### src/rtl/madnes_video_pkg.sv
// rtl/madnes_video_pkg.sv - 640x480@60 timing constants and video pixel types
package madnes_video_pkg;

  localparam int H_ACTIVE = 640;
  localparam int H_FP     = 16;
  localparam int H_SYNC   = 96;
  localparam int H_BP     = 48;
  localparam int H_TOTAL  = H_ACTIVE + H_FP + H_SYNC + H_BP;

  localparam int V_ACTIVE = 480;
  localparam int V_FP     = 10;
  localparam int V_SYNC   = 2;
  localparam int V_BP     = 33;
  localparam int V_TOTAL  = V_ACTIVE + V_FP + V_SYNC + V_BP;

  typedef logic [9:0] coord_t;

  typedef struct packed {
    logic [7:0] r;
    logic [7:0] g;
    logic [7:0] b;
  } rgb_t;

endpackage

### src/rtl/video_timing_gen.sv
// rtl/video_timing_gen.sv - h/v counters and stage-0 active/sync/frame decode
module video_timing_gen #(
  parameter int H_ACTIVE = madnes_video_pkg::H_ACTIVE,
  parameter int H_FP     = madnes_video_pkg::H_FP,
  parameter int H_SYNC   = madnes_video_pkg::H_SYNC,
  parameter int H_TOTAL  = madnes_video_pkg::H_TOTAL,
  parameter int V_ACTIVE = madnes_video_pkg::V_ACTIVE,
  parameter int V_FP     = madnes_video_pkg::V_FP,
  parameter int V_SYNC   = madnes_video_pkg::V_SYNC,
  parameter int V_TOTAL  = madnes_video_pkg::V_TOTAL
) (
  input  logic                     clk,
  input  logic                     rst,
  input  logic                     ce,
  output madnes_video_pkg::coord_t h,
  output madnes_video_pkg::coord_t v,
  output logic                     active,
  output logic                     hs_n,
  output logic                     vs_n,
  output logic                     frame_start,
  output logic                     vblank
);
  import madnes_video_pkg::*;

  always_ff @(posedge clk or negedge rst) begin
    if (!rst) begin
      h <= '0;
      v <= '0;
    end else if (ce) begin
      if (h == coord_t'(H_TOTAL - 1)) begin
        h <= '0;
        v <= (v == coord_t'(V_TOTAL - 1)) ? '0 : v + 10'd1;
      end else begin
        h <= h + 10'd1;
      end
    end
  end

  assign active = (h < coord_t'(H_ACTIVE)) && (v < coord_t'(V_ACTIVE));
  assign hs_n   = !((h >= coord_t'(H_ACTIVE + H_FP)) && (h < coord_t'(H_ACTIVE + H_FP + H_SYNC)));
  assign vs_n   = !((v >= coord_t'(V_ACTIVE + V_FP)) && (v < coord_t'(V_ACTIVE + V_FP + V_SYNC)));
  assign vblank = (v >= coord_t'(V_ACTIVE));
  // Gated by rst so the pulse is absent while held in reset yet present on the first ce after release.
  assign frame_start = rst && ce && (h == '0) && (v == '0);

endmodule

### src/rtl/vga_pixel_output.sv
// rtl/vga_pixel_output.sv - VGA timing, renderer/palette alignment pipeline and pin registers
module vga_pixel_output #(
  parameter int H_ACTIVE       = madnes_video_pkg::H_ACTIVE,
  parameter int H_FP           = madnes_video_pkg::H_FP,
  parameter int H_SYNC         = madnes_video_pkg::H_SYNC,
  parameter int H_BP           = madnes_video_pkg::H_BP,
  parameter int V_ACTIVE       = madnes_video_pkg::V_ACTIVE,
  parameter int V_FP           = madnes_video_pkg::V_FP,
  parameter int V_SYNC         = madnes_video_pkg::V_SYNC,
  parameter int V_BP           = madnes_video_pkg::V_BP,
  parameter int RENDER_LATENCY = 1
) (
  input  logic        clk,
  input  logic        rst,
  input  logic        pixel_ce,
  output logic [9:0]  pixel_x,
  output logic [9:0]  pixel_y,
  output logic        pixel_active,
  input  logic [8:0]  pixel_index,
  output logic [8:0]  palette_read_addr,
  input  logic [23:0] palette_read_data,
  output logic [7:0]  vga_r,
  output logic [7:0]  vga_g,
  output logic [7:0]  vga_b,
  output logic        vga_hsync,
  output logic        vga_vsync,
  output logic        frame_start,
  output logic        vblank
);
  import madnes_video_pkg::*;

  logic hs_n, vs_n;
  logic [RENDER_LATENCY-1:0] act_dly, hs_dly, vs_dly;
  rgb_t pix;

  video_timing_gen #(
    .H_ACTIVE (H_ACTIVE),
    .H_FP     (H_FP),
    .H_SYNC   (H_SYNC),
    .H_TOTAL  (H_ACTIVE + H_FP + H_SYNC + H_BP),
    .V_ACTIVE (V_ACTIVE),
    .V_FP     (V_FP),
    .V_SYNC   (V_SYNC),
    .V_TOTAL  (V_ACTIVE + V_FP + V_SYNC + V_BP)
  ) u_timing (
    .clk         (clk),
    .rst         (rst),
    .ce          (pixel_ce),
    .h           (pixel_x),
    .v           (pixel_y),
    .active      (pixel_active),
    .hs_n        (hs_n),
    .vs_n        (vs_n),
    .frame_start (frame_start),
    .vblank      (vblank)
  );

  assign palette_read_addr = pixel_index;

  // Sync stages clear to the deasserted level so no phantom pulse leaves the pipe after reset.
  always_ff @(posedge clk or negedge rst) begin
    if (!rst) begin
      act_dly   <= '0;
      hs_dly    <= '1;
      vs_dly    <= '1;
      pix       <= '0;
      vga_hsync <= 1'b1;
      vga_vsync <= 1'b1;
    end else if (pixel_ce) begin
      act_dly[0] <= pixel_active;
      hs_dly[0]  <= hs_n;
      vs_dly[0]  <= vs_n;
      for (int i = 1; i < RENDER_LATENCY; i++) begin
        act_dly[i] <= act_dly[i-1];
        hs_dly[i]  <= hs_dly[i-1];
        vs_dly[i]  <= vs_dly[i-1];
      end
      pix       <= act_dly[RENDER_LATENCY-1] ? rgb_t'(palette_read_data) : '0;
      vga_hsync <= hs_dly[RENDER_LATENCY-1];
      vga_vsync <= vs_dly[RENDER_LATENCY-1];
    end
  end

  assign vga_r = pix.r;
  assign vga_g = pix.g;
  assign vga_b = pix.b;

endmodule

### config.mk
export PLATFORM = ihp-sg13g2
export DESIGN_NAME = vga_pixel_output
export DESIGN_NICKNAME = d
export VERILOG_FILES = /design/src/rtl/madnes_video_pkg.sv /design/src/rtl/video_timing_gen.sv /design/src/rtl/vga_pixel_output.sv
export SDC_FILE = /design/constraint.sdc
export NUM_CORES = 1
export LEC_CHECK = 0
export BUFFER_PORTS_ARGS = -buffer_cell sg13g2_buf_2
export CAP_MARGIN = 20
export CORE_MARGIN = 20
export CORE_UTILIZATION = 47
export CTS_BUF_LIST = sg13g2_buf_2
export CTS_CLUSTER_DIAMETER = 40
export DETAILED_ROUTE_END_ITERATION = 7
export PLACE_DENSITY = 0.79
export SLEW_MARGIN = 25
export SYNTH_ARGS = -nofsm -noshare
export SYNTH_HDL_FRONTEND = slang
export SYNTH_HIERARCHICAL = 1
export SYNTH_SLANG_ARGS = --single-unit
### constraint.sdc
create_clock -name clk -period 1.15 [get_ports clk]
set_input_delay 0.115 -clock clk [delete_from_list [all_inputs] [get_ports clk]]
set_output_delay 0.115 -clock clk [all_outputs]
set_load 0.005 [all_outputs]
==> impl_metrics.tcl, run 1 <==
set metrics [dict create \
    status "finished, violations left" \
    violations "setup timing" \
    vias 2024 \
    grt_usage_pct 6.23 \
    grt_pass1_wl_um 13300 \
    fillers 446 \
    clk_pin_slew_worst_paths_ns 0.07 \
    slew_viol_final 0 \
    period_minus_slack_ns 1.19 \
    hold_path.class "in -> reg" \
    antenna_found_initial 0 \
    die_w_um 137 \
    cp-end-kind "output port" \
    insertion_delay_ns 0.26 \
    areaGrowthSynthToFinish_pct 21.8 \
    p_switching_uw 838 \
    ant_nets 0 \
    wire_per_inst_um 23.9 \
    fin_util_pct 61.3 \
    worst_ep_arrival_time_ns 1.08 \
    initial_core_util_pct 50.4 \
    required_ns 1.03 \
    swShare_pct 21.6 \
    place_congestion 0.566 \
    pwr-share-comb_pct 20.1 \
    remaining_drc_errors 0 \
    finalHoldViolCount 0 \
    worstSetupPathType "reg -> out" \
    skew_ns 0.0120 \
    drive_gt1_share_pct 32.0 \
    tapCellCount 0 \
    syn_nets 281 \
    layout_commonest_cell "buf_2" \
    fin_nets 400 \
    synth.cell_area_um2 4410 \
    fp.dieH_um 137 \
    routed_wl_um 8830 \
    pwr-share-seq_pct 66.1 \
    rrSetupSlack_ns 0.04 \
    metal3WireLength_um 4190 \
    final_cell_mix "94 x buf_2, 46 x dfrbpq_1, 45 x inv_1, 36 x buf_1, 30 x nand3_1" \
    overflow 0 \
    numPortBuffers 75 \
    setup_tns_ns -0.0402 \
    fmax_mhz 840 \
    fin_cells 369 \
    ys_seq_area_share_pct 54.4 \
    fp.dieArea_um2 18700 \
    yosys_register_bits 49 \
    regArea_um2 2410 \
    drv_fanout 0 \
    yosys_warnings 4 \
    place_inst 340 \
    drtIter0Drc 98 \
    synth_cells 245 \
    num_io_pins 94 \
    peakVddDrop_v 0.0119 \
    via_per_inst 5.49 \
    clock_sinks 49 \
    multi_input_area_um2 1490 \
    cp_max_fo 6 \
    whs_ns 0.0227 \
    grt_pass1_vias 2055 \
    max-cap-violations 0 \
    synth_cell_type_count 30 \
    wl_metal4_um 248 \
    power.internal_mw 3.04 \
    h-tree-depth 3 \
    dp_hpwl_um 6770 \
    grt_start_max_net_pins 9 \
    tightestPinTransition_ns 0.230 \
    setup_viol 1 \
    preCtsSetupSlack_ns 0.0301 \
    num_rows 24 \
    core_um2 8750 \
    pwr-share-clk_pct 13.8 \
    first_pass_iters 4 \
    num_antenna_cells 0 \
    slew_headroom_pct 90.8 \
    power.density_nw_per_um2 723 \
    rsz0062_at_grt "true" \
    syn_area_per_cell_um2 18.0 \
    p_leak_nw 243 \
    worst_slack_ns -0.0402 \
    tritoncts "done" \
    synth_ff_type "dfrbpq_1" \
    cts-buffers-inserted 9 \
    cts_root_buf "buf_2" \
    finalCritPeriodShare_pct 103 \
    wl_metal2_um 4400 \
    clockBufferDepth 2 \
    startpoint_type "flip-flop" \
]
-- repair_timing --
item / in CTS / in global routing
setup buffers: 2 / 8
resized for setup: 8 / 15
setup endpoints to repair: 2 / 10
hold endpoints to repair: 0 / 3
pin swaps: 4 / 5
hold buffers: 0 / 3
-- per-stage QoR --
stage | cell area (um2) | total power [mW]
floorplan | 4410 | 2.97
global placement | 5000 | 3.25
detailed placement | 5000 | 3.27
CTS | 5170 | 3.80
global route | 5370 | 4.04
finish | 5370 | 3.88
-- logic make-up after synthesis --
group	Yosys count	synth area share [%]
simple gates	85	18.2
compound gates	34	7.12
flops	49	54.4
mux	5	2.18
xor+xnor	14	4.61
buf+inv	58	13.5
-- worst paths after layout --
check                                           start       endpoint  cells past startpoint
min in group asynchronous                         rst  u_timing/h[1]                      1
worst min-delay path            palette_read_data[13]       vga_g[5]                      3
max in group asynchronous                         rst       vga_g[5]                      3
worst max-delay path                    u_timing/h[3]    frame_start                      5
worst min register to register               vga_g[5]       vga_g[5]                      2
worst max register to register          u_timing/h[6]  u_timing/v[8]                      6
-- critical path: stages, from the launching register on --
cell and delay, ns:
dfrbpq_1 0.21, buf_4 0.10, nor4_2 0.14, nand2_1 0.09, nor4_2 0.16, buf_2 0.12
-- area by class of cell --
cell class,count,area share (%)
sequential,49,44.8
multi-input combinational,138,27.7
timing repair buffer,128,21.4
inverter,38,3.85
clock buffer,9,1.52
clock inverter,7,0.710
-- power groups by stage --
stage	sequential, mW	clock (mW)	combinational (mW)
2_1_floorplan	2.65	0	0.325
3_3_place_gp	2.60	0	0.659
3_5_place_dp	2.60	0	0.670
4_1_cts	2.56	0.549	0.695
5_1_grt	2.57	0.604	0.860
6_report	2.57	0.536	0.779
-- state kept, by name, indices dropped and copies added (netlist names) --
register	count
act_dly	1
hs_dly	1
u_timing/h	10
u_timing/v	10
vga_b	8
vga_g	8
vga_hsync	1
vga_r	8
vga_vsync	1
vs_dly	1
-- per-layer routing --
metal / part of all wire, % / vias to the layer above / track usage, %
Metal5: 0 / - / 0
Metal4: 2.8 / 0 / 0.0737
Metal3: 47 / 41 / 10.4
Metal2: 50 / 895 / 15.1
Metal1: - / 1088 / -
-- cell usage after synthesis, types with 2 or more instances --
| master | n | share of area, % |
|---|---|---|
| inv_1 | 38 | 4.7 |
| nand4_1 | 7 | 1.7 |
| buf_16 | 4 | 4.1 |
| mux2_1 | 2 | 0.82 |
| nand2_1 | 13 | 2.1 |
| dfrbpq_1 | 49 | 54 |
| or4_1 | 2 | 0.66 |
| buf_1 | 10 | 1.6 |
| nor4_2 | 2 | 0.99 |
| nor2_1 | 11 | 1.8 |
| xor2_1 | 4 | 1.3 |
| xnor2_1 | 10 | 3.3 |
| nor3_1 | 7 | 1.4 |
| and2_1 | 2 | 0.41 |
| nand3_1 | 30 | 6.2 |
| mux2_2 | 3 | 1.4 |
| buf_8 | 5 | 2.7 |
| nor4_1 | 4 | 0.99 |
| a21oi_1 | 3 | 0.62 |
| o21ai_1 | 29 | 6.0 |
Note: power is estimated with default switching activity, not from simulation.
==> run 2, diff against run 1 <==
CORE_UTILIZATION = 56   (was 47)
PLACE_DENSITY = 0.89   (was 0.79)
clock period = 1.4 ns   (was 1.15 ns; I/O delays follow)
==> impl_metrics.tcl, run 2 (synthesis gave the netlist of run 1 again) <==
set metrics [dict create \
    numPortBuffers 75 \
    num_rows 22 \
    rrSetupSlack_ns 0.14 \
    status "finished clean" \
    hold_path.class "in -> reg" \
    finalCritPeriodShare_pct 91.4 \
    slew_headroom_pct 87.2 \
    pwr-share-comb_pct 14.4 \
    drtIter0Drc 127 \
    grt_usage_pct 7.15 \
    antenna_found_initial 0 \
    num_io_pins 94 \
    p_leak_nw 171 \
    place_congestion 0.531 \
    cp-endpoint "frame_start" \
    power.internal_mw 2.41 \
    die_w_um 129 \
    pwr-share-clk_pct 14.2 \
    fin_nets 373 \
    via_per_inst 5.68 \
    areaGrowthSynthToFinish_pct 14.3 \
    overflow 0 \
    vias 1944 \
    setup_viol 0 \
    whs_ns 0.0362 \
    grt_pass1_vias 1937 \
    peakVddDrop_v 0.00419 \
    rsz0062_at_grt "false" \
    max-cap-violations 0 \
    cp-end-kind "output port" \
    slew_viol_final 0 \
    swShare_pct 21.2 \
    pwr-share-seq_pct 71.3 \
    worstSetupPathType "reg -> out" \
    cp-startpoint "u_timing/h[6]" \
    drive_gt1_share_pct 28.4 \
    first_pass_iters 4 \
    critPathSlowestCell "dfrbpq_2" \
    core_um2 7340 \
    dp_hpwl_um 6780 \
    finalHoldViolCount 0 \
    fillers 353 \
    preCtsSetupSlack_ns 0.175 \
    timing.rr.start "u_timing/h[2]" \
    clk_pin_slew_worst_paths_ns 0.08 \
    routed_wl_um 8520 \
    grt_start_max_net_pins 9 \
    worst_slack_ns 0.120 \
    cp_max_fo 6 \
    remaining_drc_errors 0 \
    clockBufferDepth 2 \
    final_cell_mix "85 x buf_2, 47 x dfrbpq_1, 45 x inv_1, 30 x nand3_1, 29 x o21ai_1" \
    fp.dieArea_um2 16600 \
    drv_fanout 0 \
    clock_sinks 49 \
    regArea_um2 2400 \
    tightestPinTransition_ns 0.320 \
    reg_top3 "u_timing/h x10, u_timing/v x10" \
    fp.dieH_um 129 \
    startpoint_type "flip-flop" \
    worst_ep_arrival_time_ns 1.14 \
    h-tree-depth 3 \
    tritoncts "done" \
    r2r_end "u_timing/v[4]" \
    initial_core_util_pct 60.0 \
    layout_commonest_cell "buf_2" \
    setup_tns_ns 0 \
    r2r_cells 5 \
    power.density_nw_per_um2 606 \
    worst_path_largest_cell_delay_ns 0.23 \
    wl_metal4_um 295 \
    dpl_cell_area_um2 4890 \
    metal3WireLength_um 3250 \
    num_antenna_cells 0 \
    finalPower_mw 3.05 \
    design_area_um2 5040 \
    cts-buffers-inserted 9 \
    fmax_mhz 781 \
    post-cts-setup-buffers 0 \
    wire_per_inst_um 24.9 \
    ant_nets 0 \
    tapCellCount 0 \
    insertion_delay_ns 0.26 \
    required_ns 1.26 \
    cts_root_buf "buf_2" \
    worstPathCellList "or2_2 > nor3_1 > nand4_1 > nor4_2 > buf_2" \
    multi_input_area_um2 1440 \
    period_minus_slack_ns 1.28 \
    grt_pass1_wl_um 12800 \
    wl_metal2_um 4980 \
    skew_ns 0.00838 \
    p_switching_uw 647 \
]
[run 2: worst max-delay path, delay by kind of cell (launching register included)]
kind / cells / cell delay (ns)
buffers and inverters: 1 / 0.11
flip-flops: 1 / 0.23
AND/OR/NAND/NOR: 4 / 0.54
[run 2: what timing repair did]
| item | 4_1_cts | 5_1_grt |
|---|---|---|
| pin swaps | 1 | 2 |
| resized for setup | 2 | 3 |
| endpoints found under the setup margin | 1 | 1 |
| hold buffers | 0 | 0 |
| hold endpoints to repair | 0 | 0 |
[run 2: how the worst min path moves through the flow]
stage / cells after the start / slack (ns) / from / to
3_3_place_gp: 2 / 0.27 / hs_dly / vga_hsync
5_1_grt: 3 / 0.01 / palette_read_data[22] / vga_r[6]
3_5_place_dp: 0 / 0.28 / pixel_index[2] / palette_read_addr[2]
4_1_cts: 3 / 0.02 / palette_read_data[10] / vga_g[2]
2_1_floorplan: 1 / 0.21 / pixel_ce / u_timing/h[0]
6_report: 3 / 0.04 / palette_read_data[10] / vga_g[2]
[run 2: power by group through the flow]
stage	Combinational (mW)	Sequential [mW]	Clock [mW]
floorplan	0.267	2.18	0
global placement	0.420	2.20	0
detailed placement	0.434	2.21	0
CTS	0.436	2.17	0.449
global route	0.488	2.19	0.488
finish	0.440	2.18	0.435
[run 2: layer usage]
metal | part of all wire, % | vias to the layer above | global-route usage (%)
Metal5 | 0 | - | 0
Metal4 | 3.5 | 0 | 0.260
Metal3 | 38 | 52 | 9.67
Metal2 | 58 | 860 | 20.0
Metal1 | - | 1032 | -
[run 2: stage by stage]
step                      util (%)  std cells
after global placement        66.6        326
after global routing          68.6        342
final                         68.6        342
after floorplan                  -        245
after detailed placement      66.6        326
after CTS                     68.4        342
[run 2: layout make-up]
| type | instances | share of cell area, % |
|---|---|---|
| Clock buffer | 9 | 1.62 |
| Clock inverter | 7 | 0.756 |
| Multi-Input combinational cell | 138 | 28.5 |
| Sequential cell | 49 | 47.7 |
| Inverter | 38 | 4.10 |
| Timing Repair Buffer | 101 | 17.3 |
==> run 3, diff against run 2 <==
BUFFER_PORTS_ARGS = -buffer_cell sg13g2_buf_1   (was -buffer_cell sg13g2_buf_2)
==> impl_metrics.tcl, run 3 (synthesis gave the netlist of run 1 again) <==
set metrics [dict create \
    die_w_um 129 \
    cp-end-kind "output port" \
    critPathSlowestCell "dfrbpq_2" \
    cts_root_buf "buf_2" \
    clockBufferDepth 2 \
    num_rows 22 \
    cp_max_fo 6 \
    worstPathCellList "or2_2 > nor3_2 > nand4_1 > nor4_2 > buf_1" \
    grt_start_max_net_pins 9 \
    period_minus_slack_ns 1.26 \
    drive_gt1_share_pct 6.16 \
    clk_pin_slew_worst_paths_ns 0.07 \
    insertion_delay_ns 0.24 \
    wire_per_inst_um 23.5 \
    core_um2 7340 \
    finalCritPeriodShare_pct 90.0 \
    startpoint_type "flip-flop" \
    fmax_mhz 793 \
    dp_hpwl_um 6570 \
    rsz0062_at_grt "false" \
    tritoncts "done" \
    ant_nets 0 \
    min_delay_path_depth 3 \
    setup_tns_ns 0 \
    vias 1921 \
    fin_nets 372 \
    num_io_pins 94 \
    hold_path.class "in -> reg" \
    ctsHoldBuffers 0 \
    finalHoldViolCount 0 \
    routed_wl_um 8000 \
    reg_top3 "u_timing/h x10, u_timing/v x10" \
    slew_headroom_pct 88.5 \
    overflow 0 \
    areaGrowthSynthToFinish_pct 11.2 \
    grt_pass1_wl_um 12500 \
    num_antenna_cells 0 \
    tapCellCount 0 \
    final_cell_mix "100 x buf_1, 48 x dfrbpq_1, 45 x inv_1, 30 x nand3_1, 29 x o21ai_1" \
    first_pass_iters 4 \
    cts-buffers-inserted 9 \
    drtIter0Drc 122 \
    worst_path_largest_cell_delay_ns 0.23 \
    h-tree-depth 3 \
    place_congestion 0.531 \
    antenna_found_initial 0 \
    clock_sinks 49 \
    status "finished clean" \
    grt_pass1_vias 1946 \
    skew_ns 0.00715 \
    drv_fanout 0 \
    via_per_inst 5.63 \
    max-cap-violations 0 \
    tightestPinTransition_ns 0.289 \
    initial_core_util_pct 60.0 \
    required_ns 1.26 \
    fin_cells 341 \
    fp.dieArea_um2 16600 \
    slew_viol_final 0 \
    place_inst 324 \
    numPortBuffers 75 \
    peakVddDrop_v 0.00688 \
    power.density_nw_per_um2 613 \
    remaining_drc_errors 0 \
    setup_viol 0 \
    p_leak_nw 171 \
    worstSetupPathType "reg -> out" \
    fp.dieH_um 129 \
    r2r_cells 5 \
    grt_usage_pct 6.82 \
    fillers 376 \
    worst_ep_arrival_time_ns 1.12 \
    layout_commonest_cell "buf_1" \
]
-- run 3: cell types whose count changed in the layout (fill, tap and decap cells not counted) --
| cell | previous run | this run |
|---|---|---|
| buf_1 | 25 | 100 |
| dfrbpq_2 | 2 | 1 |
| dfrbpq_1 | 47 | 48 |
| buf_2 | 85 | 9 |
| nor3_1 | 7 | 6 |
| nor3_2 | 0 | 1 |
-- run 3: metal layers --
layer	routed length [um]	GRT usage, %	vias to the layer above
Metal5	0	0	-
Metal4	121	0.0289	0
Metal3	3170	9.54	28
Metal2	4710	18.9	866
Metal1	-	-	1027
-- run 3: final timing paths --
path                                             from             to  slack (ns)
worst max-delay path                    u_timing/h[6]    frame_start        0.14
worst min-delay path            palette_read_data[22]       vga_r[6]        0.05
worst max register to register          u_timing/h[0]  u_timing/v[4]        0.19
worst min register to register               vga_b[1]       vga_b[1]        0.30
max in group asynchronous                         rst       vga_b[3]        0.76
min in group asynchronous                         rst  u_timing/v[2]        0.29
-- run 3: report_power, final --
part,internal (mW),switching (mW)
logic,0.188,0.219
clock network,0.143,0.286
registers,2.04,0.127
-- run 3: what timing repair did --
item / in CTS / in global routing
cloned: 0 / 0
setup endpoints to repair: 1 / 1
setup buffers: 0 / 1
resized for setup: 3 / 2
pin swaps: 1 / 3
-- run 3: cell type report --
type,count,area (um2),area share [%]
Clock inverter,7,38.1,0.777
Sequential cell,49,2400,49.0
Clock buffer,9,81.6,1.67
Multi-Input combinational cell,138,1450,29.5
Inverter,38,207,4.22
Timing Repair Buffer,100,726,14.8
-- run 3: per-stage QoR --
step | utilization, % | hold WS (ns) | instance area, um2 | total power [mW] | setup WS, ns
4_1_cts | 66.5 | 0.0420 | 4880 | 3.01 | 0.0148
2_1_floorplan | - | 0.213 | 4410 | 2.44 | 0.224
3_5_place_dp | 64.6 | 0.280 | 4740 | 2.60 | 0.173
3_3_place_gp | 64.6 | 0.278 | 4740 | 2.58 | 0.275
6_report | 66.7 | 0.0548 | 4900 | 3.00 | 0.139
5_1_grt | 66.7 | 0.0260 | 4900 | 3.12 | 0.0453
-- run 3: worst max-delay path, delay by kind of cell, from the launching register on --
kind / cells / cell delay, ns
AND/OR/NAND/NOR: 4 / 0.53
flip-flops: 1 / 0.23
buffers and inverters: 1 / 0.11
